### src/rtl/ssp_pkg.sv
// Shared types and sizes for the SSP host-side controller and its helpers.
package ssp_pkg;

    localparam int SSP_DATA_W     = 8;
    localparam int SSP_FIFO_DEPTH = 4;

    typedef enum logic [1:0] {
        IDLE,
        WRITE,
        READ,
        READ_CAP
    } ssp_state_e;

endpackage

### src/rtl/ssp_drain_timer.sv
// Saturating idle counter with synchronous clear; flags expiry once DRAIN_CYCLES
// qualifying cycles have elapsed, holding the flag until cleared.
module ssp_drain_timer #(
    parameter int DRAIN_CYCLES = 48
) (
    input  logic i_clk,
    input  logic i_rst_n,
    input  logic i_clear,
    input  logic i_count,
    output logic o_expired
);

    localparam int                CNT_W = $clog2(DRAIN_CYCLES + 1);
    localparam logic [CNT_W-1:0]  LIMIT = CNT_W'(DRAIN_CYCLES);

    logic [CNT_W-1:0] r_count;

    always_ff @(posedge i_clk or negedge i_rst_n) begin
        if (!i_rst_n) begin
            r_count <= '0;
        end else if (i_clear) begin
            r_count <= '0;
        end else if (i_count && (r_count != LIMIT)) begin
            r_count <= r_count + 1'b1;
        end
    end

    // The cycle that completes the count already reports expiry, so the read
    // decision lands on the DRAIN_CYCLES-th qualifying idle cycle.
    assign o_expired = (r_count == LIMIT) ||
                       (i_count && (r_count == (LIMIT - 1'b1)));

endmodule

### src/rtl/ssp_host_ctrl.sv
// Host controller driving the SSP processor bus from a byte producer/consumer pair.
// Optional SSP_HOST_STATS_EN adds tx_count/rx_count completion counters.
module ssp_host_ctrl
    import ssp_pkg::*;
#(
    parameter int MAX_OUTSTANDING = SSP_FIFO_DEPTH,
    parameter int DRAIN_CYCLES    = 48
) (
    input  logic                  PCLK,
    input  logic                  CLEAR_B,
    input  logic                  src_valid,
    input  logic [SSP_DATA_W-1:0] src_data,
    output logic                  src_ready,
    output logic                  dst_valid,
    output logic [SSP_DATA_W-1:0] dst_data,
    input  logic                  dst_ready,
    output logic                  PSEL,
    output logic                  PWRITE,
    output logic [SSP_DATA_W-1:0] PWDATA,
    input  logic [SSP_DATA_W-1:0] PRDATA,
    input  logic                  SSPTXINTR,
    input  logic                  SSPRXINTR,
    input  logic                  SSPOE_B
`ifdef SSP_HOST_STATS_EN
    ,
    output logic [15:0]           tx_count,
    output logic [15:0]           rx_count
`endif
);

    localparam int               OUT_W   = $clog2(MAX_OUTSTANDING + 1);
    localparam logic [OUT_W-1:0] OUT_MAX = OUT_W'(MAX_OUTSTANDING);

    ssp_state_e            r_state;
    logic [OUT_W-1:0]      r_outstanding;
    logic                  r_psel;
    logic                  r_pwrite;
    logic [SSP_DATA_W-1:0] r_pwdata;
    logic                  r_dst_valid;
    logic [SSP_DATA_W-1:0] r_dst_data;

    logic w_idle;
    logic w_have_out;
    logic w_slot_free;
    logic w_expired;
    logic w_do_read;
    logic w_do_write;
    logic w_timer_clear;
    logic w_timer_count;

    // Reads are gated on outstanding>0 so the loopback byte count can never underflow.
    assign w_idle      = (r_state == IDLE);
    assign w_have_out  = (r_outstanding != '0);
    assign w_slot_free = !r_dst_valid || dst_ready;
    assign w_do_read   = w_idle && w_slot_free && w_have_out && (SSPRXINTR || w_expired);
    assign w_do_write  = w_idle && !w_do_read && src_valid && !SSPTXINTR &&
                         (r_outstanding < OUT_MAX);

    assign w_timer_clear = (r_state == WRITE) || (r_state == READ) || !w_have_out;
    assign w_timer_count = w_idle && w_have_out && SSPOE_B;

    ssp_drain_timer #(
        .DRAIN_CYCLES (DRAIN_CYCLES)
    ) u_drain_timer (
        .i_clk     (PCLK),
        .i_rst_n   (CLEAR_B),
        .i_clear   (w_timer_clear),
        .i_count   (w_timer_count),
        .o_expired (w_expired)
    );

    always_ff @(posedge PCLK or negedge CLEAR_B) begin
        if (!CLEAR_B) begin
            r_state       <= IDLE;
            r_outstanding <= '0;
            r_psel        <= 1'b0;
            r_pwrite      <= 1'b0;
            r_pwdata      <= '0;
            r_dst_valid   <= 1'b0;
            r_dst_data    <= '0;
        end else begin
            if (r_dst_valid && dst_ready) begin
                r_dst_valid <= 1'b0;
            end
            case (r_state)
                IDLE: begin
                    if (w_do_read) begin
                        r_state  <= READ;
                        r_psel   <= 1'b1;
                        r_pwrite <= 1'b0;
                    end else if (w_do_write) begin
                        r_state  <= WRITE;
                        r_psel   <= 1'b1;
                        r_pwrite <= 1'b1;
                        r_pwdata <= src_data;
                    end
                end
                WRITE: begin
                    r_state       <= IDLE;
                    r_psel        <= 1'b0;
                    r_pwrite      <= 1'b0;
                    r_outstanding <= r_outstanding + 1'b1;
                end
                READ: begin
                    r_state <= READ_CAP;
                    r_psel  <= 1'b0;
                end
                READ_CAP: begin
                    r_state       <= IDLE;
                    r_dst_data    <= PRDATA;
                    r_dst_valid   <= 1'b1;
                    r_outstanding <= r_outstanding - 1'b1;
                end
                default: begin
                    r_state <= IDLE;
                    r_psel  <= 1'b0;
                end
            endcase
        end
    end

    // src_ready is a same-cycle handshake; it is forced low while reset is held.
    assign src_ready = w_do_write && CLEAR_B;
    assign dst_valid = r_dst_valid;
    assign dst_data  = r_dst_data;
    assign PSEL      = r_psel;
    assign PWRITE    = r_pwrite;
    assign PWDATA    = r_pwdata;

`ifdef SSP_HOST_STATS_EN
    logic [15:0] r_tx_count;
    logic [15:0] r_rx_count;

    always_ff @(posedge PCLK or negedge CLEAR_B) begin
        if (!CLEAR_B) begin
            r_tx_count <= '0;
            r_rx_count <= '0;
        end else begin
            if (r_state == WRITE) begin
                r_tx_count <= r_tx_count + 16'd1;
            end
            if (r_state == READ_CAP) begin
                r_rx_count <= r_rx_count + 16'd1;
            end
        end
    end

    assign tx_count = r_tx_count;
    assign rx_count = r_rx_count;
`endif

endmodule

### config.mk
export PLATFORM = asap7
export DESIGN_NAME = ssp_host_ctrl
export DESIGN_NICKNAME = d
export VERILOG_FILES = /design/src/rtl/ssp_pkg.sv /design/src/rtl/ssp_drain_timer.sv /design/src/rtl/ssp_host_ctrl.sv
export SDC_FILE = /design/constraint.sdc
export NUM_CORES = 1
export LEC_CHECK = 0
export ABC_AREA = 1
export BUFFER_PORTS_ARGS = -buffer_cell BUFx2_ASAP7_75t_R
export CAP_MARGIN = 20
export CORE_MARGIN = 0.75
export CORE_UTILIZATION = 54
export CORNER = BC
export DETAILED_ROUTE_END_ITERATION = 16
export PLACE_DENSITY_LB_ADDON = 0.05
export RECOVER_POWER = 25
export SYNTH_ARGS = -nofsm -noshare
export SYNTH_HDL_FRONTEND = slang
export SYNTH_SLANG_ARGS = --single-unit
### constraint.sdc
# times in ps, capacitances in fF
create_clock -name PCLK -period 260 [get_ports PCLK]
set_input_delay 65 -clock PCLK [delete_from_list [all_inputs] [get_ports PCLK]]
set_output_delay 65 -clock PCLK [all_outputs]
set_load 0.5 [all_outputs]
### asap7_excerpts/config.mk
# Some lines of asap7/config.mk
# A value set with ?= is a default, which the design's own settings replace.
export DONT_USE_CELLS          = *x1p*_ASAP7* *xp*_ASAP7*
export DONT_USE_CELLS          += SDF* ICG*
export IO_PLACER_H             ?= M4
export IO_PLACER_V             ?= M5
export PLACE_DENSITY ?= 0.60
export MIN_ROUTING_LAYER       ?= M2
export MIN_CLK_ROUTING_LAYER   ?= M4
export MAX_ROUTING_LAYER       ?= M7
### asap7_excerpts/tech.lef
# Some lines of asap7/lef/asap7_tech_1x_201209.lef
LAYER M2
  TYPE ROUTING ;
  DIRECTION HORIZONTAL ;
  WIDTH 0.018 ;
  PITCH 0.045 0.036 ;
END M2
LAYER M3
  TYPE ROUTING ;
  DIRECTION VERTICAL ;
  PITCH 0.036 ;
  WIDTH 0.018 ;
END M3
LAYER M4
  TYPE ROUTING ;
  DIRECTION HORIZONTAL ;
  PITCH 0.048 ;
  WIDTH 0.024 ;
END M4
LAYER M5
  TYPE ROUTING ;
  DIRECTION VERTICAL ;
  PITCH 0.048 ;
  WIDTH 0.024 ;
END M5
LAYER M6
  TYPE ROUTING ;
  DIRECTION HORIZONTAL ;
  PITCH 0.064 ;
  WIDTH 0.032 ;
END M6
LAYER M7
  TYPE ROUTING ;
  DIRECTION VERTICAL ;
  PITCH 0.064 ;
  WIDTH 0.032 ;
  TYPE ROUTING ;
  DIRECTION VERTICAL ;
END M7
# Some lines of asap7/lef/asap7sc7p5t_28_R_1x_220121a.lef
SITE asap7sc7p5t
  CLASS CORE ;
  SIZE 0.054 BY 0.270 ;
END asap7sc7p5t
### asap7_excerpts/setRC.tcl
# Some lines of asap7/setRC.tcl
# Resistance in kohm and capacitance in fF, per um of wire. Final timing uses extracted values instead.
set_layer_rc -layer M2 -resistance 4.62311E-02 -capacitance 1.84542E-01
set_layer_rc -layer M3 -resistance 3.63251E-02 -capacitance 1.53955E-01
set_layer_rc -layer M4 -resistance 2.03083E-02 -capacitance 1.89434E-01
set_layer_rc -layer M5 -resistance 1.93005E-02 -capacitance 1.71593E-01
set_layer_rc -layer M6 -resistance 1.18619E-02 -capacitance 1.76146E-01
set_layer_rc -layer M7 -resistance 1.25311E-02 -capacitance 1.47030E-01
set_wire_rc -signal -resistance 3.23151E-02 -capacitance 1.73323E-01
set_wire_rc -clock -resistance 5.13971E-02 -capacitance 1.44549E-01
### asap7_excerpts/cells.lib
/* Parts of the Liberty data used for synthesis and timing (excerpt, values as in the source). It
   holds, for a selection of cell families, the type with the most instances after synthesis. It
   also covers part of the worst setup path after layout. Delay tables are given for some arcs of
   that path, cut to the rows and columns near its slews and loads. Units and nominal conditions,
   the same in each file, are given once. Everything else is left out. */
/* asap7/lib/NLDM/asap7sc7p5t_INVBUF_RVT_FF_nldm_220122.lib.gz */
library (asap7sc7p5t_INVBUF_RVT_FF_nldm_211120) {
  delay_model : table_lookup;
  capacitive_load_unit (1,ff);
  leakage_power_unit : "1pW";
  time_unit : "1ps";
  voltage_unit : "1V";
  nom_temperature : 0;
  nom_voltage : 0.77;
  operating_conditions (PVT_0P77V_0C) {
    process : 1;
    temperature : 0;
    voltage : 0.77;
  }
  lu_table_template (delay_template_7x7_x1) {
    variable_1 : input_net_transition;
    variable_2 : total_output_net_capacitance;
  }
  cell (BUFx3_ASAP7_75t_R) {
    area : 0.08748;
    pin (Y) {
      direction : output;
      function : "A";
      timing () {
        related_pin : "A";
        timing_sense : positive_unate;
        timing_type : combinational;
        cell_rise (delay_template_7x7_x1) {
          index_1 ("5, 10, 20, 40");
          index_2 ("1.44, 2.88");
          values ( \
            "11.5991, 13.2707", \
            "13.1278, 14.7776", \
            "15.8255, 17.495", \
            "19.397, 21.1285" \
          );
        }
      }
    }
    pin (A) {
      direction : input;
      capacitance : 0.693513;
    }
  }
  cell (INVx1_ASAP7_75t_R) {
    area : 0.04374;
    leakage_power () {
      value : 32.6162;
    }
    pin (Y) {
      direction : output;
      function : "!A";
    }
    pin (A) {
      direction : input;
      capacitance : 0.683716;
    }
  }
}
/* asap7/lib/NLDM/asap7sc7p5t_SIMPLE_RVT_FF_nldm_211120.lib.gz */
library (asap7sc7p5t_SIMPLE_RVT_FF_nldm_250407) {
  lu_table_template (delay_template_7x7) {
    variable_1 : input_net_transition;
    variable_2 : total_output_net_capacitance;
  }
  cell (AND3x1_ASAP7_75t_R) {
    area : 0.08748;
    pin (Y) {
      direction : output;
      function : "(A * B * C)";
      timing () {
        related_pin : "B";
        timing_sense : positive_unate;
        timing_type : combinational;
        cell_rise (delay_template_7x7) {
          index_1 ("10, 20");
          index_2 ("0.72, 1.44");
          values ( \
            "17.7186, 20.3156", \
            "19.5793, 22.1907" \
          );
        }
      }
    }
    pin (A) {
      direction : input;
      capacitance : 0.653322;
    }
    pin (B) {
      direction : input;
      capacitance : 0.612447;
    }
    pin (C) {
      direction : input;
      capacitance : 0.645417;
    }
  }
  cell (NAND2x2_ASAP7_75t_R) {
    area : 0.1458;
    pin (Y) {
      direction : output;
      function : "(!A) + (!B)";
      timing () {
        related_pin : "A";
        timing_sense : negative_unate;
        timing_type : combinational;
        cell_rise (delay_template_7x7) {
          index_1 ("20, 40");
          index_2 ("1.44, 2.88, 5.76, 11.52");
          values ( \
            "12.2252, 14.6549, 18.7669, 26.515", \
            "16.3774, 19.5022, 24.8643, 33.517" \
          );
        }
      }
    }
    pin (A) {
      direction : input;
      capacitance : 2.09909;
    }
    pin (B) {
      direction : input;
      capacitance : 2.22176;
    }
  }
  cell (NOR2x1_ASAP7_75t_R) {
    area : 0.08748;
    cell_leakage_power : 45.8729;
    leakage_power () {
      value : 45.8729;
    }
    pin (Y) {
      direction : output;
      function : "(!A * !B)";
    }
    pin (A) {
      direction : input;
      capacitance : 1.08944;
    }
    pin (B) {
      direction : input;
      capacitance : 1.10419;
    }
  }
  cell (NOR2x2_ASAP7_75t_R) {
    area : 0.1458;
    pin (Y) {
      direction : output;
      function : "(!A * !B)";
      timing () {
        related_pin : "B";
        timing_sense : negative_unate;
        timing_type : combinational;
        cell_fall (delay_template_7x7) {
          index_1 ("20, 40");
          index_2 ("1.44, 2.88");
          values ( \
            "8.93499, 11.553", \
            "11.2469, 14.6501" \
          );
        }
      }
    }
    pin (A) {
      direction : input;
      capacitance : 2.10831;
    }
    pin (B) {
      direction : input;
      capacitance : 2.22658;
    }
  }
}
/* asap7/lib/NLDM/asap7sc7p5t_SEQ_RVT_FF_nldm_220123.lib */
library (asap7sc7p5t_SEQ_RVT_FF_nldm_220123) {
  cell (DFFASRHQNx1_ASAP7_75t_R) {
    area : 0.37908;
    leakage_power () {
      value : 190.671;
    }
    pin (QN) {
      direction : output;
      function : "IQN";
    }
    pin (CLK) {
      direction : input;
      capacitance : 0.503152;
    }
    pin (D) {
      direction : input;
      capacitance : 0.623429;
    }
    pin (RESETN) {
      direction : input;
      capacitance : 0.802909;
    }
    pin (SETN) {
      direction : input;
      capacitance : 1.16446;
    }
    ff (IQN,IQNN) {
      clear : "!SETN";
      clocked_on : "CLK";
      next_state : "!D";
      preset : "!RESETN";
    }
  }
}
---- Word-level counts from Yosys, hierarchy flattened ----
Cells that the tools add are included.
storage, ports and cells
  register bits after elaboration ......... 30
  input port bits ......................... 23
  output and inout bits ................... 20
  word-level logic and storage cells ...... 67
operators by class
  add/sub/neg operators ................... 3
  magnitude comparators ................... 1
  eq/ne operators ......................... 7
  mux-type cells .......................... 13
  bitwise gates (word level) .............. 1
  reduce and logical (&&, ||, !) cells .... 34
operators by type and width
  cell                                                  count
  logical AND 1 bit                                     13
  equality test 6 bit (second input constant)           2
  two-way mux 6 bit                                     2
  nonzero test 2 bit                                    5
  adder 6 x 1 -> 6 bit (second input constant)          1
  != test 6 bit (second input constant)                 1
  case mux 2 bit (3 select lines)                       1
  case mux 3 bit (2 select lines)                       1
  logical OR 1 bit                                      5
  two-way mux 1 bit                                     5
  equality test 2 bit (second input constant)           2
  zero test 1 bit                                       4
  two-way mux 2 bit                                     2
  case mux 1 bit (2 select lines)                       2
  AND reduction 2 bit                                   2
  OR reduction 2 bit                                    2
  adder 3 x 1 -> 3 bit (second input constant)          1
  less-than comparator 3 bit (second input constant)    1
  != test 3 x 1 -> 1 bit (second input constant)        1
  AND reduction 3 bit                                   1
  nonzero test 3 bit                                    1
  subtractor 3 x 1 -> 3 bit (second input constant)     1
  equality test 2 x 1 -> 1 bit (second input constant)  1
  zero test 2 bit                                       1
  inverter 1 bit                                        1

---- Logic depth before layout (Yosys ltp) ----
  word-level depth ........................ 15
  mapped depth ............................ 10
  gate-level depth less buffers ........... 9

---- By module ----
Synthesis repeated with hierarchy kept, for this count alone.
unflattened totals
  cell total of the unflattened synthesis .. 178
  area, all modules ....................... 25.311 um2
modules (own cells, without submodules)
  module           times used  cells an instance  area each (um2)  seq. area each (um2)
  ssp_host_ctrl    1           126                18.342           9.098
  ssp_drain_timer  1           52                 6.969            2.274

---- Worst setup path before layout ----
OpenSTA, ideal clock, no wires.
  path type ............................... register -> output
  from .................................... register u_drain_timer.r_count[0]
  to ...................................... output port src_ready
  data arrival time ....................... 145.7 ps
  required time ........................... 195.0 ps
  path slack .............................. 49.3 ps
  cell stages (with the launch flop) ...... 7
  path buffers ............................ 0
  path through ............................ DFFASRHQNx1 > NAND2x2 > NOR2x1 > AOI21x1 > OAI21x1 > AOI21x1 > AND3x1
between the ends
  longest elaborated chain between the ends .. 11
  elaborated cells between the ends (all ways) .. 12
  those cells by class .................... eq/ne: 2; reduce/logical: 10
RTL lines
  what                               line                   text
  from (decl)                        ssp_drain_timer.sv:16  logic [CNT_W-1:0] r_count;
  from (signal assigned)             ssp_drain_timer.sv:24  r_count <= r_count + 1'b1;
  equality test 6 bit                ssp_drain_timer.sv:31  (i_count && (r_count == (LIMIT - 1'b1)));
  logical AND 1 bit                  ssp_drain_timer.sv:31
  logical OR 1 bit *                 ssp_drain_timer.sv:30  assign o_expired = (r_count == LIMIT) ||
  logical OR 1 bit *                 ssp_host_ctrl.sv:55    assign w_do_read = w_idle && w_slot_free && w_have_out && (SSPRXINTR || w_expired);
  logical AND 1 bit *                ssp_host_ctrl.sv:55
  zero test 1 bit *                  ssp_host_ctrl.sv:56    assign w_do_write = w_idle && !w_do_read && src_valid && !SSPTXINTR &&
  logical AND 1 bit * (4 in series)  ssp_host_ctrl.sv:56
  logical AND 1 bit *                ssp_host_ctrl.sv:123   assign src_ready = w_do_write && CLEAR_B;
  to (decl)                          ssp_host_ctrl.sv:13    output logic src_ready,
Every way passes the cells marked *; elsewhere a longest branch is shown, timed or not.

---- Final worst setup path ----
  from .................................... register u_drain_timer.r_count[1]
  to ...................................... output port src_ready
Same word-level chain as after synthesis.

---- Cells and area after synthesis, for the excerpt's cell types ----
cells by type
  cell type         count  total area (um2)
  INVx1             34     1.487
  DFFASRHQNx1       30     11.372
  NOR2x1            18     1.575
  AND3x1            12     1.050
  NAND2x2           4      0.583
  NOR2x2            2      0.292
  other types (20)  62     7.086
  total             162    23.445

---- Worst setup path after layout, arc by arc ----
Loads are pin plus wire capacitance. Wire resistance can move a delay away from a plain table lookup.
launch
  path type ............................... register -> output
  clock arrival at the launching flip-flop .. 35.6 ps
arcs
  cell type    arc      edges       wire delay to the input (ps)  input slew (ps)  load (fF)  arc delay (ps)
  DFFASRHQNx1  CLK->QN  rise->fall  0.0                           19.4             4.21       55.0
  NAND2x2      A->Y     fall->rise  0.6                           35.1             3.14       18.7
  NOR2x2       B->Y     rise->fall  0.3                           20.6             2.30       10.5
  AOI21x1      A2->Y    fall->rise  0.2                           13.4             1.47       11.4
  OAI21x1      B->Y     rise->fall  0.1                           15.0             2.64       13.1
  AOI21x1      A2->Y    fall->rise  0.3                           17.6             1.51       12.4
  AND3x1       B->Y     rise->rise  0.1                           15.6             1.11       20.1
  BUFx3        A->Y     rise->rise  0.2                           11.8             0.64       12.7
at the end point
  data arrival time ....................... 191.5 ps
  required time ........................... 195.0 ps
  path slack .............................. 3.5 ps

==> results.cfg <==
[critical_path]
crit_slowest_cell = DFFASRHQNx1
reg2reg_to = PWDATA[3]
crit_chain = NAND2x2 > NOR2x2 > AOI21x1 > OAI21x1 > AOI21x1 > AND3x1 > BUFx3
cpPeakStageDelay_ps = 55
cp.arrival_ps = 191
critical_path_buf_inv_count = 1
rr_worst_depth = 8
cp-end-kind = primary output
r2r_slack_ps = 23
critPathKind = reg -> out
crit_top_cell = AOI21x1
critPathTopFamily = flip-flops
timing.rr.start = r_outstanding[0]
start_kind = register
path_max_fanout = 3
critPathRequiredTime_ps = 195

[sta]
finClkSkew_ps = 2.830
drv_slew = 0
fmax_mhz = 3899
tns_ps = 0
setup_viol = 0
setup_slack_ps = 3.531
rsz0062_at_grt = yes
post-route-period-util = 0.9864
relSlewSlack = 0.6958
final-hold-violation-count = 0
worst_pin_slew_ps = 97.35
holdWs_ps = 38.50
fin_crit_ps = 256.5

[yosys]
yosys-top-cells-area = DFFASRHQNx1 (49%), NOR2x1 (6.7%), INVx1 (6.3%), AOI21x1 (5.5%), AND3x1 (4.5%)
synth_top_area_cell = DFFASRHQNx1
synth_top_area_share = 0.4851
netlist_instances = 162
ys_seq_area_frac = 0.4851
yosys_warnings = 1
synth.avg_cell_area_um2 = 0.1447
yosys_register_bits = 30
ys_types = 26
syn_area_um2 = 23.45

[final_layout]
num_antenna_cells = 0
area_delta_synth_final_pct = 28.17
drive_gt1_frac = 0.3333
fin_cells = 294
finalNetCount = 268

[clock_tree]
root_buffer = BUFx2
tritoncts = done
cts_buffer_depth = 2
clk_pin_slew_ps = 20
h-tree-depth = 2
clk_latency_ps = 36
cts_buffers = 5
cts.sinks = 30

[floorplanning]
ios = 43
start_util = 0.5537
fp-row-count = 24
fp.dieH_um = 8.089
core_area_um2 = 42.34
die_x_um = 8.089
dieArea_um2 = 65.43

[global_routing]
gr-usage-all-layers = 0.08017
grt_pass1_vias = 1586
grt_overflow = 0
grt_pass1_wl_um = 666
grt_max_degree = 31

[drt]
drt_iter0_drc = 29
drc_errors = 0
ant_nets = 0
routedWlPerCell_um = 1.333
vias = 1591
drt_wl_total_um = 392
firstDrtPassIters = 3
via_per_inst = 5.412

[placed_design]
place_ws_ps = 25.72
portBuffers = 42
routabilityCongestion = 0.5242
placed_cells = 281
hpwl_um = 306.9

[power]
vdd_drop_max_uv = 5942
p_per_area_nw_per_um2 = 27950
p_leak_nw = 13.58
finalPower_w = 0.0008398

[run]
cap_violations = 0

[run_status]
status = finished clean

[worst_hold_path]
worstHoldPathCells = 3
min_from = src_data[4]
holdPathEnd = PWDATA[4]
hp-class = in -> reg
-- placed cells by master (no fill, tap or decap), types with 8 or more instances in the layout --
cell and n:
AO21x1 10, INVx1 34, BUFx2 49, DFFASRHQNx1 30
NOR2x1 17, AOI21x1 11, TIEHIx1 30, AND3x1 12
NAND2x1 8, BUFx3 9
-- metrics by stage --
step	utilization	cell area [um^2]
final	0.7097	30.05
after CTS	0.7021	29.73
after detailed placement	0.6842	28.97
after global routing	0.7097	30.05
after global placement	0.6842	28.97
after floorplan	-	24.71
-- worst register-to-register path, stage delays in order, from the launching register on --
cell and delay (ps):
DFFASRHQNx1 56, NAND3x1 33, AND3x4 28, AOI21x1 10, BUFx3 14, BUFx3 14
NAND2x2 34, NOR2x1 23, AOI21x1 13
-- registers in the layout, indices dropped and copies added (netlist names) --
signal / cells
r_state: 2
r_outstanding: 3
PWRITE: 1
u_drain_timer.r_count: 6
PWDATA: 8
dst_data: 8
PSEL: 1
dst_valid: 1
-- metal layers --
metal / vias to the layer above / global-route usage / wire length (um)
M2: 843 / 0.1703 / 143
M5: 0 / 0.03360 / 21
M1: 637 / - / -
M3: 83 / 0.1570 / 191
M4: 28 / 0.03188 / 35
M6: 0 / 0 / 0
M7: - / 0 / 0
-- cell usage after synthesis --
cell,n
NOR2x1,18
NAND3x2,1
AND3x4,1
AO21x1,10
XOR2x2,1
BUFx12f,1
OAI21x1,5
AND3x1,12
BUFx6f,1
INVx1,34
OA21x2,3
AO221x2,1
NAND2x1,8
TIEHIx1,1
AOI21x1,11
DFFASRHQNx1,30
INVx2,2
NOR2x2,2
NAND3x1,2
NAND2x2,4
AND2x2,5
AO22x1,3
AOI211x1,2
AND2x4,1
BUFx2,2
XNOR2x2,1
-- timing repair --
action                                  4_1_cts  5_1_grt
endpoints found under the setup margin        1        1
setup buffers                                 2        3
gates resized for setup                       0        2
hold buffers                                  0        0
pin swaps                                     1        6
hold endpoints to repair                      0        0
-- how the worst max path moves through the flow --
stage | start | to | depth (start not counted)
after floorplan | u_drain_timer.r_count[0] | src_ready | 6
after global placement | dst_ready | src_ready | 7
after detailed placement | dst_ready | src_ready | 7
after CTS | u_drain_timer.r_count[1] | src_ready | 6
after global routing | u_drain_timer.r_count[2] | src_ready | 7
final | u_drain_timer.r_count[1] | src_ready | 7
-- final cells by class --
class,count,area [um^2]
inverter,36,1.604
multi-input combinational,91,9.929
fill,229,12.29
clock inverter,1,0.07290
tap,48,1.400
sequential,30,11.37
clock buffer,7,0.5103
timing repair buffer,51,3.849
tie,30,1.312
-- kinds of logic (layout without fill, tap and decap cells) --
| kind of cell | after synthesis | in the layout | share of synthesized area |
|---|---|---|---|
| other cells | 1 | 30 | 0.001866 |
| compound gates | 35 | 35 | 0.1685 |
| simple gates | 54 | 54 | 0.2388 |
| flops | 30 | 30 | 0.4851 |
| xor+xnor | 2 | 2 | 0.01368 |
| buf+inv | 40 | 95 | 0.09204 |
-- power breakdown --
part / leakage (nW) / switching [W] / internal (W) / total [W]
combinational: 9.80 / 0.000212 / 0.000208 / 0.000420
sequential: 3.42 / 0.0000559 / 0.000268 / 0.000324
clock: 0.353 / 0.0000582 / 0.0000376 / 0.0000957
Note: power is estimated with default switching activity, not from simulation.
